`config.mk`:
```
export PLATFORM = ihp-sg13g2
export DESIGN_NAME = axi_region_router
export DESIGN_NICKNAME = d
export VERILOG_FILES = /design/src/rtl/axi_region_router.sv
export SDC_FILE = /design/constraint.sdc
export NUM_CORES = 1
export LEC_CHECK = 0
export ABC_AREA = 1
export BUFFER_PORTS_ARGS = -buffer_cell sg13g2_buf_4
export CELL_PAD_IN_SITES_DETAIL_PLACEMENT = 0
export CELL_PAD_IN_SITES_GLOBAL_PLACEMENT = 1
export CORE_MARGIN = 20
export CORE_UTILIZATION = 40
export DETAILED_ROUTE_END_ITERATION = 6
export PLACE_DENSITY = 0.92
export SLEW_MARGIN = 15
export SYNTH_ARGS = -nofsm -noshare
export SYNTH_HDL_FRONTEND = slang
export SYNTH_SLANG_ARGS = --single-unit
```
`constraint.sdc`:
```
create_clock -name clk -period 3.09 [get_ports clk]
set_clock_uncertainty 0.2 [all_clocks]
set_input_delay 0.1545 -clock clk [delete_from_list [all_inputs] [get_ports clk]]
set_output_delay 0.1545 -clock clk [all_outputs]
set_load 0.02 [all_outputs]
```
`src/rtl/axi_region_router.sv`:
```
// Register-access router: decodes the top address bits into a target region, strobes it,
// and waits for that target's done (with timeout) on independent write and read channels.
module axi_region_router #(
    parameter int                 NUM_SLV   = 3,
    parameter int                 ADDR_W    = 32,
    parameter int                 DATA_W    = 32,
    parameter int                 SEL_W     = 2,
    parameter int                 LOCAL_AW  = 16,
    parameter logic [NUM_SLV-1:0] READ_MASK = 'b001,
    parameter int                 TIMEOUT   = 255,
    parameter logic [DATA_W-1:0]  ERR_DATA  = 32'hDEAD_BEEF
) (
    input  logic                      clk,
    input  logic                      rst_n,
    input  logic                      we,
    input  logic [ADDR_W-1:0]         waddr,
    input  logic [DATA_W-1:0]         wdata,
    output logic                      wready,
    output logic                      wdone,
    output logic                      werr,
    input  logic                      re,
    input  logic [ADDR_W-1:0]         raddr,
    output logic                      rready,
    output logic                      rdone,
    output logic                      rerr,
    output logic [DATA_W-1:0]         rdata,
    output logic [NUM_SLV-1:0]        s_we,
    output logic [LOCAL_AW-1:0]       s_waddr,
    output logic [DATA_W-1:0]         s_wdata,
    input  logic [NUM_SLV-1:0]        s_wdone,
    output logic [NUM_SLV-1:0]        s_re,
    output logic [LOCAL_AW-1:0]       s_raddr,
    input  logic [NUM_SLV*DATA_W-1:0] s_rdata,
    input  logic [NUM_SLV-1:0]        s_rdone
);
    localparam int NT = 1 << SEL_W;
    localparam int CW = (TIMEOUT > 0) ? $clog2(TIMEOUT + 1) : 1;

    typedef enum logic [1:0] {IDLE, WAIT, RESP} state_t;

    // Region tables widened to the full select space so unpopulated regions decode as errors.
    logic [NT-1:0]             wr_ok, rd_ok, wdone_x, rdone_x;
    logic [NT-1:0][DATA_W-1:0] rd_arr;

    for (genvar i = 0; i < NT; i++) begin : g_map
        if (i < NUM_SLV) begin : g_on
            assign wr_ok[i]   = 1'b1;
            assign rd_ok[i]   = READ_MASK[i];
            assign wdone_x[i] = s_wdone[i];
            assign rdone_x[i] = s_rdone[i];
            assign rd_arr[i]  = s_rdata[i*DATA_W +: DATA_W];
        end else begin : g_off
            assign wr_ok[i]   = 1'b0;
            assign rd_ok[i]   = 1'b0;
            assign wdone_x[i] = 1'b0;
            assign rdone_x[i] = 1'b0;
            assign rd_arr[i]  = '0;
        end
    end

    logic unused_addr_bits;
    assign unused_addr_bits = ^{waddr, raddr};

    // ---------------- write channel ----------------
    state_t           w_state, w_next;
    logic [SEL_W-1:0] w_sel, w_idx;
    logic [NT-1:0]    w_oh;
    logic [CW-1:0]    w_cnt;
    logic             w_err, w_acc, w_hit, w_to;

    assign w_sel  = waddr[ADDR_W-1 -: SEL_W];
    assign w_oh   = NT'(1) << w_sel;
    assign w_acc  = we && (w_state == IDLE);
    assign w_hit  = (w_state == WAIT) && wdone_x[w_idx];
    assign w_to   = (TIMEOUT != 0) && (w_state == WAIT) && (w_cnt == CW'(TIMEOUT - 1));
    assign wready = (w_state == IDLE);
    assign wdone  = (w_state == RESP);
    assign werr   = wdone && w_err;

    always_ff @(posedge clk or negedge rst_n) begin
        if (!rst_n) w_state <= IDLE;
        else        w_state <= w_next;
    end

    always_comb begin
        w_next = w_state;
        case (w_state)
            IDLE:    if (w_acc) w_next = wr_ok[w_sel] ? WAIT : RESP;
            WAIT:    if (w_hit || w_to) w_next = RESP;
            RESP:    w_next = IDLE;
            default: w_next = IDLE;
        endcase
    end

    always_ff @(posedge clk or negedge rst_n) begin
        if (!rst_n) begin
            w_idx   <= '0;
            w_cnt   <= '0;
            w_err   <= 1'b0;
            s_we    <= '0;
            s_waddr <= '0;
            s_wdata <= '0;
        end else begin
            s_we <= '0;
            if (w_acc) begin
                w_idx   <= w_sel;
                s_waddr <= waddr[LOCAL_AW+1:2];
                s_wdata <= wdata;
                w_cnt   <= '0;
                w_err   <= !wr_ok[w_sel];
                if (wr_ok[w_sel]) s_we <= w_oh[NUM_SLV-1:0];
            end else if (w_state == WAIT) begin
                // A done in the timeout cycle still wins, so err follows the done bit alone.
                w_cnt <= w_cnt + 1'b1;
                w_err <= !w_hit;
            end
        end
    end

    // ---------------- read channel ----------------
    state_t           r_state, r_next;
    logic [SEL_W-1:0] r_sel, r_idx;
    logic [NT-1:0]    r_oh;
    logic [CW-1:0]    r_cnt;
    logic             r_err, r_acc, r_hit, r_to;

    assign r_sel  = raddr[ADDR_W-1 -: SEL_W];
    assign r_oh   = NT'(1) << r_sel;
    assign r_acc  = re && (r_state == IDLE);
    assign r_hit  = (r_state == WAIT) && rdone_x[r_idx];
    assign r_to   = (TIMEOUT != 0) && (r_state == WAIT) && (r_cnt == CW'(TIMEOUT - 1));
    assign rready = (r_state == IDLE);
    assign rdone  = (r_state == RESP);
    assign rerr   = rdone && r_err;

    always_ff @(posedge clk or negedge rst_n) begin
        if (!rst_n) r_state <= IDLE;
        else        r_state <= r_next;
    end

    always_comb begin
        r_next = r_state;
        case (r_state)
            IDLE:    if (r_acc) r_next = rd_ok[r_sel] ? WAIT : RESP;
            WAIT:    if (r_hit || r_to) r_next = RESP;
            RESP:    r_next = IDLE;
            default: r_next = IDLE;
        endcase
    end

    always_ff @(posedge clk or negedge rst_n) begin
        if (!rst_n) begin
            r_idx   <= '0;
            r_cnt   <= '0;
            r_err   <= 1'b0;
            s_re    <= '0;
            s_raddr <= '0;
            rdata   <= '0;
        end else begin
            s_re <= '0;
            if (r_acc) begin
                r_idx   <= r_sel;
                s_raddr <= raddr[LOCAL_AW+1:2];
                r_cnt   <= '0;
                r_err   <= !rd_ok[r_sel];
                if (rd_ok[r_sel]) s_re  <= r_oh[NUM_SLV-1:0];
                else              rdata <= ERR_DATA;
            end else if (r_state == WAIT) begin
                r_cnt <= r_cnt + 1'b1;
                r_err <= !r_hit;
                if (r_hit)     rdata <= rd_arr[r_idx];
                else if (r_to) rdata <= ERR_DATA;
            end
        end
    end

endmodule
```
### Word level (Yosys, flattened, before mapping)

Index checks and enable logic that the tools add are counted.

* register bits: 128
* input bits: 202
* output and inout port bits: 108
* word-level logic and storage cells: 90

* add/sub/neg operators: 2
* $lt $le $gt $ge: 4
* equal/unequal tests: 11
* shifts and indexed selects: 2
* mux-type cells: 35
* reduce and logical (&&, ||, !) cells: 22

Operator list (number)
* $mux W32: 6
* $bmux W32 S2: 1
* $mux W8: 4
* $add A8 B1 Y8 const B: 2
* $eq A8 B8 Y1 const B: 2
* $lt A2 B3 Y1 const B: 4
* $mux W2: 6
* $mux W3: 4
* $bmux W1 S2: 4
* $logic_and A1 B1 Y1: 8
* $mux W1: 8
* $pmux W2 S2: 2
* $ne A2 B1 Y1 const B: 3
* $shl A1 B2 Y3 const A: 2
* $eq A2 B1 Y1 const B: 2
* $eq A2 B2 Y1 const B: 2
* $logic_not A1 Y1: 4
* $logic_not A2 Y1: 2
* $ne A2 B2 Y1 const B: 2
* $reduce_and A2 Y1: 2
* $reduce_bool A2 Y1: 2
* $reduce_and A3 Y1: 1
* $reduce_bool A3 Y1: 1
* $logic_or A1 B1 Y1: 2

### Logic depth before layout (Yosys ltp)

Gate-level depths: netlist of run 1.

* depth in word-level cells: 6
* depth in mapped cells: 11
* depth with buffers taken out: 9

### Worst setup path after synthesis of run 1

Ideal clock, no wire load.

* path type: reg2reg
* start: register r_state[0]
* end: register rdata[26]
* setup time: 0.118 ns
* data arrival time: 0.929 ns
* required time: 2.772 ns
* path slack: 1.843 ns
* cell stages (with the launch flop): 9
* path buffers: 2
* period minus slack after synthesis: 1.247 ns
* cell sequence: dfrbpq_1 > nor2_2 > nand2_2 > buf_8 > o21ai_1 > nand2_2 > buf_8 > nand2_2 > nand2_2

* elaborated cells between the ends (all ways): 12
* those cells by class: 2 x eq/ne; 3 x mux; 7 x reduce/logical

RTL lines
* start: declaration: RTL line 121 `state_t r_state, r_next;`
* start signal: assignment: RTL line 138 `else r_state <= r_next;`
* $logic_not A2 Y1 *
* net rready: RTL line 23 `output logic rready,`
* $logic_and A1 B1 Y1 *: RTL line 129 `assign r_acc = re && (r_state == IDLE);`
* $ne A2 B2 Y1 (no source line) (tied with other cells)
* $reduce_and A3 Y1 (no source line)
* end signal: assignment: RTL line 171 `if (r_hit) rdata <= rd_arr[r_idx];`
* end: declaration: RTL line 26 `output logic [DATA_W-1:0] rdata,`

The timed path passes the listed nets; every way through them passes the cells marked *. The select of a mux whose other input is x is not followed.
A chain may end at the register's enable or synchronous reset.

### Worst setup path in the final report of run 1

* start: register r_idx[0]
* end: register rdata[4]

* word-level cells in the longest chain between the ends: 6
* elaborated cells between the ends (all ways): 10
* those cells by class: 7 x mux; 3 x reduce/logical

RTL lines
* start: declaration: RTL line 122 `logic [SEL_W-1:0] r_sel, r_idx;`
* start signal: assignment: RTL line 162 `r_idx <= r_sel;`
* $bmux W1 S2: RTL line 130 `assign r_hit = (r_state == WAIT) && rdone_x[r_idx];`
* $mux W1 (implied by the code): RTL line 130
* $logic_and A1 B1 Y1: RTL line 130
* $mux W32: RTL line 171
* $mux W32: RTL line 168 `end else if (r_state == WAIT) begin`
* $mux W32: RTL line 161 `if (r_acc) begin`

Several ways; a longest one is shown, not always the timed one. The select of a mux whose other input is x is not followed.

==> results of run 1 <==
## worst paths after layout
path,depth (start not counted),startpoint,to,slack [ns]
min reg2reg,2,rdata[8],rdata[8],0.09
min,7,s_rdata[5],rdata[5],0.01
max reg2reg,11,r_idx[0],rdata[4],0.88
max,11,r_idx[0],rdata[4],0.88
max in group asynchronous,5,rst_n,rdata[4],1.71
min in group asynchronous,2,rst_n,w_idx[0],0.19
## worst max-delay path: stages, from the launching register on
cell	delay, ns
sg13g2_dfrbpq_1	0.23
sg13g2_inv_4	0.06
sg13g2_nand2_2	0.06
sg13g2_inv_1	0.13
sg13g2_buf_1	0.19
sg13g2_buf_1	0.19
sg13g2_nand2_1	0.09
sg13g2_o21ai_1	0.06
sg13g2_dlygate4sd3_1	0.40
sg13g2_nand2_1	0.05
sg13g2_dlygate4sd3_1	0.39
sg13g2_nand2_1	0.04
## power by group
part,switching (W),internal (W),total [W]
clock network,0.000647,0.00153,0.00218
registers,0.000326,0.00314,0.00346
logic,0.00151,0.00161,0.00312
## synthesized netlist by cell type (12+ instances only)
| library cell | count |
|---|---|
| sg13g2_nand2_2 | 32 |
| sg13g2_nand2_1 | 119 |
| sg13g2_mux2_1 | 64 |
| sg13g2_a21oi_2 | 17 |
| sg13g2_nor2b_1 | 20 |
| sg13g2_o21ai_1 | 30 |
| sg13g2_buf_1 | 15 |
| sg13g2_dfrbpq_1 | 126 |
| sg13g2_a21oi_1 | 12 |
| sg13g2_a22oi_1 | 24 |
| sg13g2_inv_1 | 41 |
| sg13g2_nor2_1 | 56 |
## cells by family (layout without fill, tap and decap cells)
kind of cell | Yosys count | count (layout)
compound gates | 85 | 85
xor+xnor | 1 | 1
buf+inv | 75 | 572
flops | 126 | 126
mux | 64 | 64
other cells | 1 | 2
simple gates | 255 | 255
## stage by stage
stage / setup WS, ns / power, W / cells / hold slack (ns)
after floorplan: 1.84 / 0.00487 / 608 / 0.0124
after global placement: 1.40 / 0.00608 / 917 / 0.0739
after detailed placement: 1.36 / 0.00612 / 917 / 0.0821
after CTS: 0.879 / 0.00864 / 1105 / 0.000813
after global routing: 0.724 / 0.00912 / 1105 / 0.0274
final: 0.885 / 0.00877 / 1105 / 0.0136
## registers in the layout, summed over array words and instances, names as in the netlist
register and flops:
s_we 3, r_idx 2, w_err 1, r_state 2
w_idx 2, rdata 32, r_cnt 8, s_wdata 32
w_state 2, s_raddr 16, w_cnt 8, r_err 1
s_re 1, s_waddr 16
## routing by layer
| metal | track usage | vias to the layer above | routed length (um) |
|---|---|---|---|
| Metal1 | - | 3092 | - |
| Metal2 | 0.260 | 2831 | 17100 |
| Metal3 | 0.198 | 139 | 18100 |
| Metal4 | 0.00458 | 0 | 917 |
| Metal5 | 0 | - | 0 |
## area by class of cell
cell class | count | share of cell area
timing repair buffer | 478 | 0.357
clock buffer | 49 | 0.0798
tie | 2 | 0.000770
multi-input combinational | 405 | 0.221
clock inverter | 2 | 0.000578
inverter | 43 | 0.0130
sequential | 126 | 0.328
==> results.env, run 1 <==
RESULT_OF_THE_RUN='finished with violations'
VIOLATIONS='max-fanout violations'
CLK-INSERTION-DELAY-LATE_NS=0.36
FINALCOREUTILIZATION=0.702
POST_SYNTHESIS_SHARE_OF_CELL_AREA_SPENT_ON_AND_OR_NAND_AND_NOR_GATES=0.189
POST-ROUTE-PERIOD-UTIL=0.714
WIDTH_OF_THE_CHIP_UM=206
DETAILEDROUTE.FIRSTPASSITERATIONCOUNT=4
MAX_TRANSITION_VIOLS_FINAL=0
STDCELL_AREA_SQ_UM=18800
FINAL_LAYOUT_SIZE_SUFFIX_GT1_FRAC=0.348
FMAX_MHz=453
POST-DP-HPWL_UM=23700
YS_SEQ_ELEMENTS=126
GRT_PASS1_VIAS=6553
TIMING.MAX_CAP.VIOLATIONS=0
WORSTMARGINPINSLEW_NS=0.399
FP-ROW-COUNT=43
MOSTFREQUENTLAYOUTCELLS='sg13g2_buf_4, sg13g2_dlygate4sd3_1, sg13g2_dfrbpq_1, sg13g2_nand2_1, sg13g2_mux2_1'
FIRST_ITER_VIOLATIONS=327
FF_LATCH_AREA_SQ_UM=6170
MAX-SLEW-MARGIN-REL=0.841
POSTCTSRESIZEDCELLS=0
FINALSETUPVIOLATIONS=0
FANOUT_VIOLATIONS=1
TRITONCTS_NUM_SINKS=126
FILLERS=1102
FINAL_COMMON_CELL='sg13g2_buf_4'
NUMBER_OF_DIODES=0
SYNTH_TOP_CELLS_BY_AREA='sg13g2_dfrbpq_1, sg13g2_mux2_1, sg13g2_nand2_1'
ANTENNA_FOUND_INITIAL=0
AREA.GROWTH.SYNTH_TO_FINAL_PCT=72.0
TAPS=0
P_LEAK_nW=726
PEAKVDDDROP_mV=3.32
VIASPERCELL=5.49
CORE_AREA_SQ_UM=26800
POST_SYNTHESIS_COMPOUND_GATE_AREA_FRACTION=0.0835
MAX-CLOCK-PATH-BUFFERS=3
TIMING.FINAL.CRIT_PERIOD_NS=2.21
CRITPATHKIND='reg -> reg'
COUNT_OF_INPUT_AND_OUTPUT_BUFFERS=279
CRITICAL_PATH.ENDPOINT_TYPE='flop'
DRTANTENNAVIOLNETS=0
POST_SYNTH_DESIGN_CELL_AREA_SQ_UM=11000
IO_PINS=310
MULTI_INPUT_AREA_SQ_UM=4160
NUMBER_OF_CELLS_PRODUCED_BY_SYNTHESIS=607
ROUTE.VIAS.TOTAL=6062
WIRE_LENGTH_OF_THE_FIRST_GLOBAL_ROUTING_PASS_UM=52400
POST_DRT_WL_PER_CELL_UM=32.7
CTS_TREE='built'
GRT.TOTAL_USAGE=0.114
CTSROOTBUFFERMASTER='sg13g2_buf_8'
POWER_DENSITY_nW_PER_UM2=465
SETUP-TNS-FINAL_NS=0
SYNTH.AVG_CELL_AREA_SQ_UM=18.1
YS.WARNINGS.COUNT=1
CTSHOLDBUFFERS=137
START_UTIL=0.408
FINAL_NET_COUNT=1307
YOSYS.AREA_SHARE.XOR_XNOR=0.00132
GP_CONGESTION=0.638
MAXIMUM_FANOUT_ALONG_THE_WORST_PATH=8
POST_SYNTH_MUX_AREA_SHARE=0.106
HTREE_NUM_LEVELS=5
SEQ_TOTAL_AREA_YOSYS=0.563
SYNTH_LARGEST_TYPE_AREA_FRACTION=0.563
CRITPATHARRIVALTIME_NS=2.25
NUMCTSBUFFERS=49
CRITPATHREQUIREDTIME_NS=3.13
LIBRARY_CELL_WITH_THE_LARGEST_SUMMED_AREA_AFTER_SYNTHESIS='sg13g2_dfrbpq_1'
GRT.OVERFLOW.TOTAL=0
DIE_H_UM=206
DRT_WL_TOTAL_UM=36100
DRT_DRC_VIOLATIONS_LEFT=0
CLK_PIN_SLEW_NS=0.02
LARGEST_FAMILY_OF_LOGIC_CELLS_BY_SYNTHESIZED_AREA='simple AND/OR/NAND/NOR gates'
FINALHOLDVIOLATIONS=0
DESIGN.DIE.AREA_SQ_UM=42200
CP-START-KIND='flop'
GRT_SETUP_UNREPAIRED='no'
CELL_AREA_REPORTED_AFTER_DETAILED_PLACEMENT_SQ_UM=15100
MAIN_FLOP_TYPE_AFTER_SYNTHESIS='sg13g2_dfrbpq_1'
WORST_HOLD_CHECK_PATH_TYPE='in -> reg'
YOSYSUNIQUECELLTYPES=27
CTS_SETUP_BUFFERS=0
MAXIMUM_NUMBER_OF_PINS_ON_ONE_NET_BEFORE_GLOBAL_ROUTE_REPAIR=17
No activity file was read; power rests on OpenSTA's default activity.
==> run 2: changes to the inputs <==
Settings changed: ABC_AREA 1 to 0, CORE_UTILIZATION 40 to 37, PLACE_DENSITY 0.92 to 0.85.
Clock period 3.09 ns to 2.1 ns, I/O delays scaled along.
==> run 2 against run 1 <==
Against the previous run: the flow still finishes with violations (max-fanout violations); combinational power grew 21%; sequential share of layout area grew 0.32 points; global-route usage shrank 1.4 points; fmax grew 14%.
==> results.env, run 2 <==
CP-START-KIND='flop'
CRITPATHKIND='reg -> reg'
AREA.GROWTH.SYNTH_TO_FINAL_PCT=75.6
TIMING.RR.START='r_idx[0]'
YS_SEQ_ELEMENTS=126  # unchanged
POST_SYNTH_MOST_FREQUENT_CELLS='sg13g2_dfrbpq_1, sg13g2_mux2_1, sg13g2_a22oi_1'
MAX_TRANSITION_VIOLS_FINAL=0  # unchanged
WORSTMARGINPINSLEW_NS=0.516  # +0.116 ns
P_LEAK_nW=814  # +12%
YOSYSUNIQUECELLTYPES=34  # +26%
STDCELL_AREA_SQ_UM=18700  # -0.96%
POWER_DENSITY_nW_PER_UM2=633  # +36%
IO_PINS=310  # unchanged
MAX-CLOCK-PATH-BUFFERS=3  # unchanged
GP_CONGESTION=0.627  # -1.7%
MOSTFREQUENTLAYOUTCELLS='sg13g2_buf_4, sg13g2_dlygate4sd3_1, sg13g2_dfrbpq_1, sg13g2_mux2_1, sg13g2_a22oi_1'
SYNTH_LARGEST_TYPE_AREA_FRACTION=0.581  # +0.0176
START_UTIL=0.378  # -0.0301
NUMBER_OF_CELLS_PRODUCED_BY_SYNTHESIS=496  # -18%
FINAL_COMMON_CELL='sg13g2_buf_4'
POST-DP-HPWL_UM=23800  # +0.22%
HIGHEST_LAYER='Metal5'
SETUP_SLACK_NS=0.169  # -0.715 ns
GRT_PASS1_VIAS=6203  # -5.3%
CRITPATHREQUIREDTIME_NS=2.13  # -1.00 ns
DRTANTENNAVIOLNETS=0  # unchanged
CRITICAL_PATH.ENDPOINT_TYPE='flop'
POST_SYNTH_DESIGN_CELL_AREA_SQ_UM=10600  # -3.0%
CLK-INSERTION-DELAY-LATE_NS=0.36  # about the same
CORE_AREA_SQ_UM=28100  # +4.7%
FINALSETUPVIOLATIONS=0  # unchanged
FP-ROW-COUNT=44  # +2.3%
NUMBER_OF_DIODES=0  # unchanged
DETAILEDROUTE.FIRSTPASSITERATIONCOUNT=4  # unchanged
DESIGN.DIE.AREA_SQ_UM=43900  # +3.9%
WORST-R2R-SETUP-SLACK_NS=0.17  # -0.72 ns
PLACE.DETAILED.INSTANCES=797  # -13%
WIDTH_OF_THE_CHIP_UM=209  # +1.9%
FINAL_NET_COUNT=1201  # -8.1%
SYNTH.AVG_CELL_AREA_SQ_UM=21.4  # +19%
LARGESTREGISTERS='rdata x32, s_wdata x32'
REG2REG_DEPTH=7  # -4
DRT_DRC_VIOLATIONS_LEFT=0  # unchanged
WIRE_LENGTH_OF_THE_FIRST_GLOBAL_ROUTING_PASS_UM=49400  # -5.7%
GRT.OVERFLOW.TOTAL=0  # unchanged
CTSROOTBUFFERMASTER='sg13g2_buf_8'
COUNT_OF_INPUT_AND_OUTPUT_BUFFERS=279  # unchanged
NUMCTSBUFFERS=49  # unchanged
FINALHOLDVIOLATIONS=0  # unchanged
SYNTH.MOST_COMMON_CELL='sg13g2_dfrbpq_1'
VIOLATIONS='max-fanout violations'
VIASPERCELL=5.72  # +4.2%
FMAX_MHz=518  # +14%
CTS_TREE='built'
CELL_AREA_REPORTED_AFTER_DETAILED_PLACEMENT_SQ_UM=14700  # -2.6%
LIBRARY_CELL_WITH_THE_LARGEST_SUMMED_AREA_AFTER_SYNTHESIS='sg13g2_dfrbpq_1'
MAIN_FLOP_TYPE_AFTER_SYNTHESIS='sg13g2_dfrbpq_1'
TIMING.MAX_CAP.VIOLATIONS=0  # unchanged
SEQ_TOTAL_AREA_YOSYS=0.581  # +0.0176
SETUP-TNS-FINAL_NS=0  # unchanged
FIRST_ITER_VIOLATIONS=281  # -14%
GRT_SETUP_UNREPAIRED='no'
POST_LAYOUT_NONFILLER_INSTANCES=999  # -9.6%
SETUP.WORST_PATH.START='r_idx[0]'
MAXIMUM_FANOUT_ALONG_THE_WORST_PATH=8  # unchanged
SYNTH_TOP_CELLS_BY_AREA='sg13g2_dfrbpq_1, sg13g2_mux2_1, sg13g2_a22oi_1'
DRT_WL_TOTAL_UM=32900  # -8.9%
TAPS=0  # unchanged
ROUTE.VIAS.TOTAL=5711  # -5.8%
RESULT_OF_THE_RUN='finished with violations'
METAL2WIRELENGTH_UM=19300  # +13%
HTREE_NUM_LEVELS=5  # unchanged
CLK_PIN_SLEW_NS=0.02  # about the same
PEAKVDDDROP_mV=4.09  # +23%
POST_DRT_WL_PER_CELL_UM=32.9  # +0.74%
FANOUT_VIOLATIONS=1  # unchanged
TRITONCTS_NUM_SINKS=126  # unchanged
FINALCOREUTILIZATION=0.664  # -0.0380
POST-ROUTE-PERIOD-UTIL=0.919  # +0.206
MAX-SLEW-MARGIN-REL=0.794  # -0.0464
YS.WARNINGS.COUNT=1  # unchanged
CRIT_END='rdata[9]'
FINAL_LAYOUT_SIZE_SUFFIX_GT1_FRAC=0.338  # -0.00917
DETAILEDPLACE.WORSTSLACK_NS=0.337  # -1.02 ns
METAL4ROUTEDLENGTH_UM=900  # -1.9%
CRITPATHARRIVALTIME_NS=1.96  # -0.29 ns
WL_METAL3_UM=12700  # -30%
MAXIMUM_NUMBER_OF_PINS_ON_ONE_NET_BEFORE_GLOBAL_ROUTE_REPAIR=17  # unchanged
TIMING.FINAL.CRIT_PERIOD_NS=1.93  # -0.275 ns
ANTENNA_FOUND_INITIAL=0  # unchanged
DIE_H_UM=209  # +1.9%
GRT.TOTAL_USAGE=0.0997  # -0.0141
TERMINUS_OF_THE_CRITICAL_FLOP_TO_FLOP_PATH='rdata[9]'
WORST_HOLD_CHECK_PATH_TYPE='in -> reg'
-- run 2: cell count changes after synthesis, moves of 27 or more --
cell            previous run  this run
sg13g2_a22oi_1            24        62
sg13g2_inv_1              41        14
sg13g2_mux2_1             64       103
sg13g2_nand2_1           119        12
sg13g2_nand2_2            32         0
-- run 2: layout make-up --
| cell class | count | area [sq um] |
|---|---|---|
| Inverter | 15 | 83.5 |
| Tie cell | 2 | 14.5 |
| Sequential cell | 126 | 6170 |
| Clock inverter | 2 | 10.9 |
| Multi-Input combinational cell | 313 | 3920 |
| Timing Repair Buffer | 492 | 6960 |
| Clock buffer | 49 | 1500 |
| Fill cell | 1214 | 9440 |
-- run 2: worst min path at each step --
stage,start,end,cells after the start
2_1_floorplan,waddr[31],s_we[0],1
3_3_place_gp,waddr[30],s_we[2],2
3_5_place_dp,waddr[31],s_we[1],2
4_1_cts,waddr[30],s_we[0],3
5_1_grt,waddr[30],s_we[0],3
6_report,waddr[30],s_we[0],3
-- run 2: critical path, cell delays in order, from the launching register on --
cell and delay (ns):
sg13g2_dfrbpq_1 0.29, sg13g2_nor2b_2 0.11, sg13g2_buf_1 0.20, sg13g2_buf_1 0.21, sg13g2_buf_1 0.19, sg13g2_a22oi_1 0.11, sg13g2_dlygate4sd3_1 0.41, sg13g2_a22oi_1 0.08
-- run 2: cells by family after synthesis --
group	count (synthesis)	synth area share
AOI/OAI and AO/OA	95	0.0961
xor gates and xnor gates	5	0.00683
buffers and inverters	56	0.0495
DFF	126	0.581
muxes	103	0.176
other	1	0.000683
and+or+nand+nor	110	0.0902
-- run 2: report_power, final --
group / total [W] / switching, W / internal [W]
combinational: 0.00379 / 0.00161 / 0.00217
clock: 0.00315 / 0.000896 / 0.00226
sequential: 0.00487 / 0.000417 / 0.00445
-- run 2: through the flow --
step | hold slack [ns] | total power [W]
5_1_grt | 0.0428 | 0.0123
6_report | 0.0577 | 0.0118
3_3_place_gp | 0.0504 | 0.00806
2_1_floorplan | -0.0371 | 0.00653
4_1_cts | 0.0366 | 0.0118
3_5_place_dp | 0.0509 | 0.00814
-- run 2: timing repair --
item                                   in CTS  in global routing
endpoints found under the hold margin     144                  0
setup endpoints to repair                   0                  9
hold buffers                              149                  0
setup buffers                               0                  2
resized for setup                           0                  1
-- run 2: routing by layer --
metal,GRT usage,up-vias
Metal5,0,-
Metal4,0.00321,4
Metal3,0.136,126
Metal2,0.276,2702
Metal1,-,2879
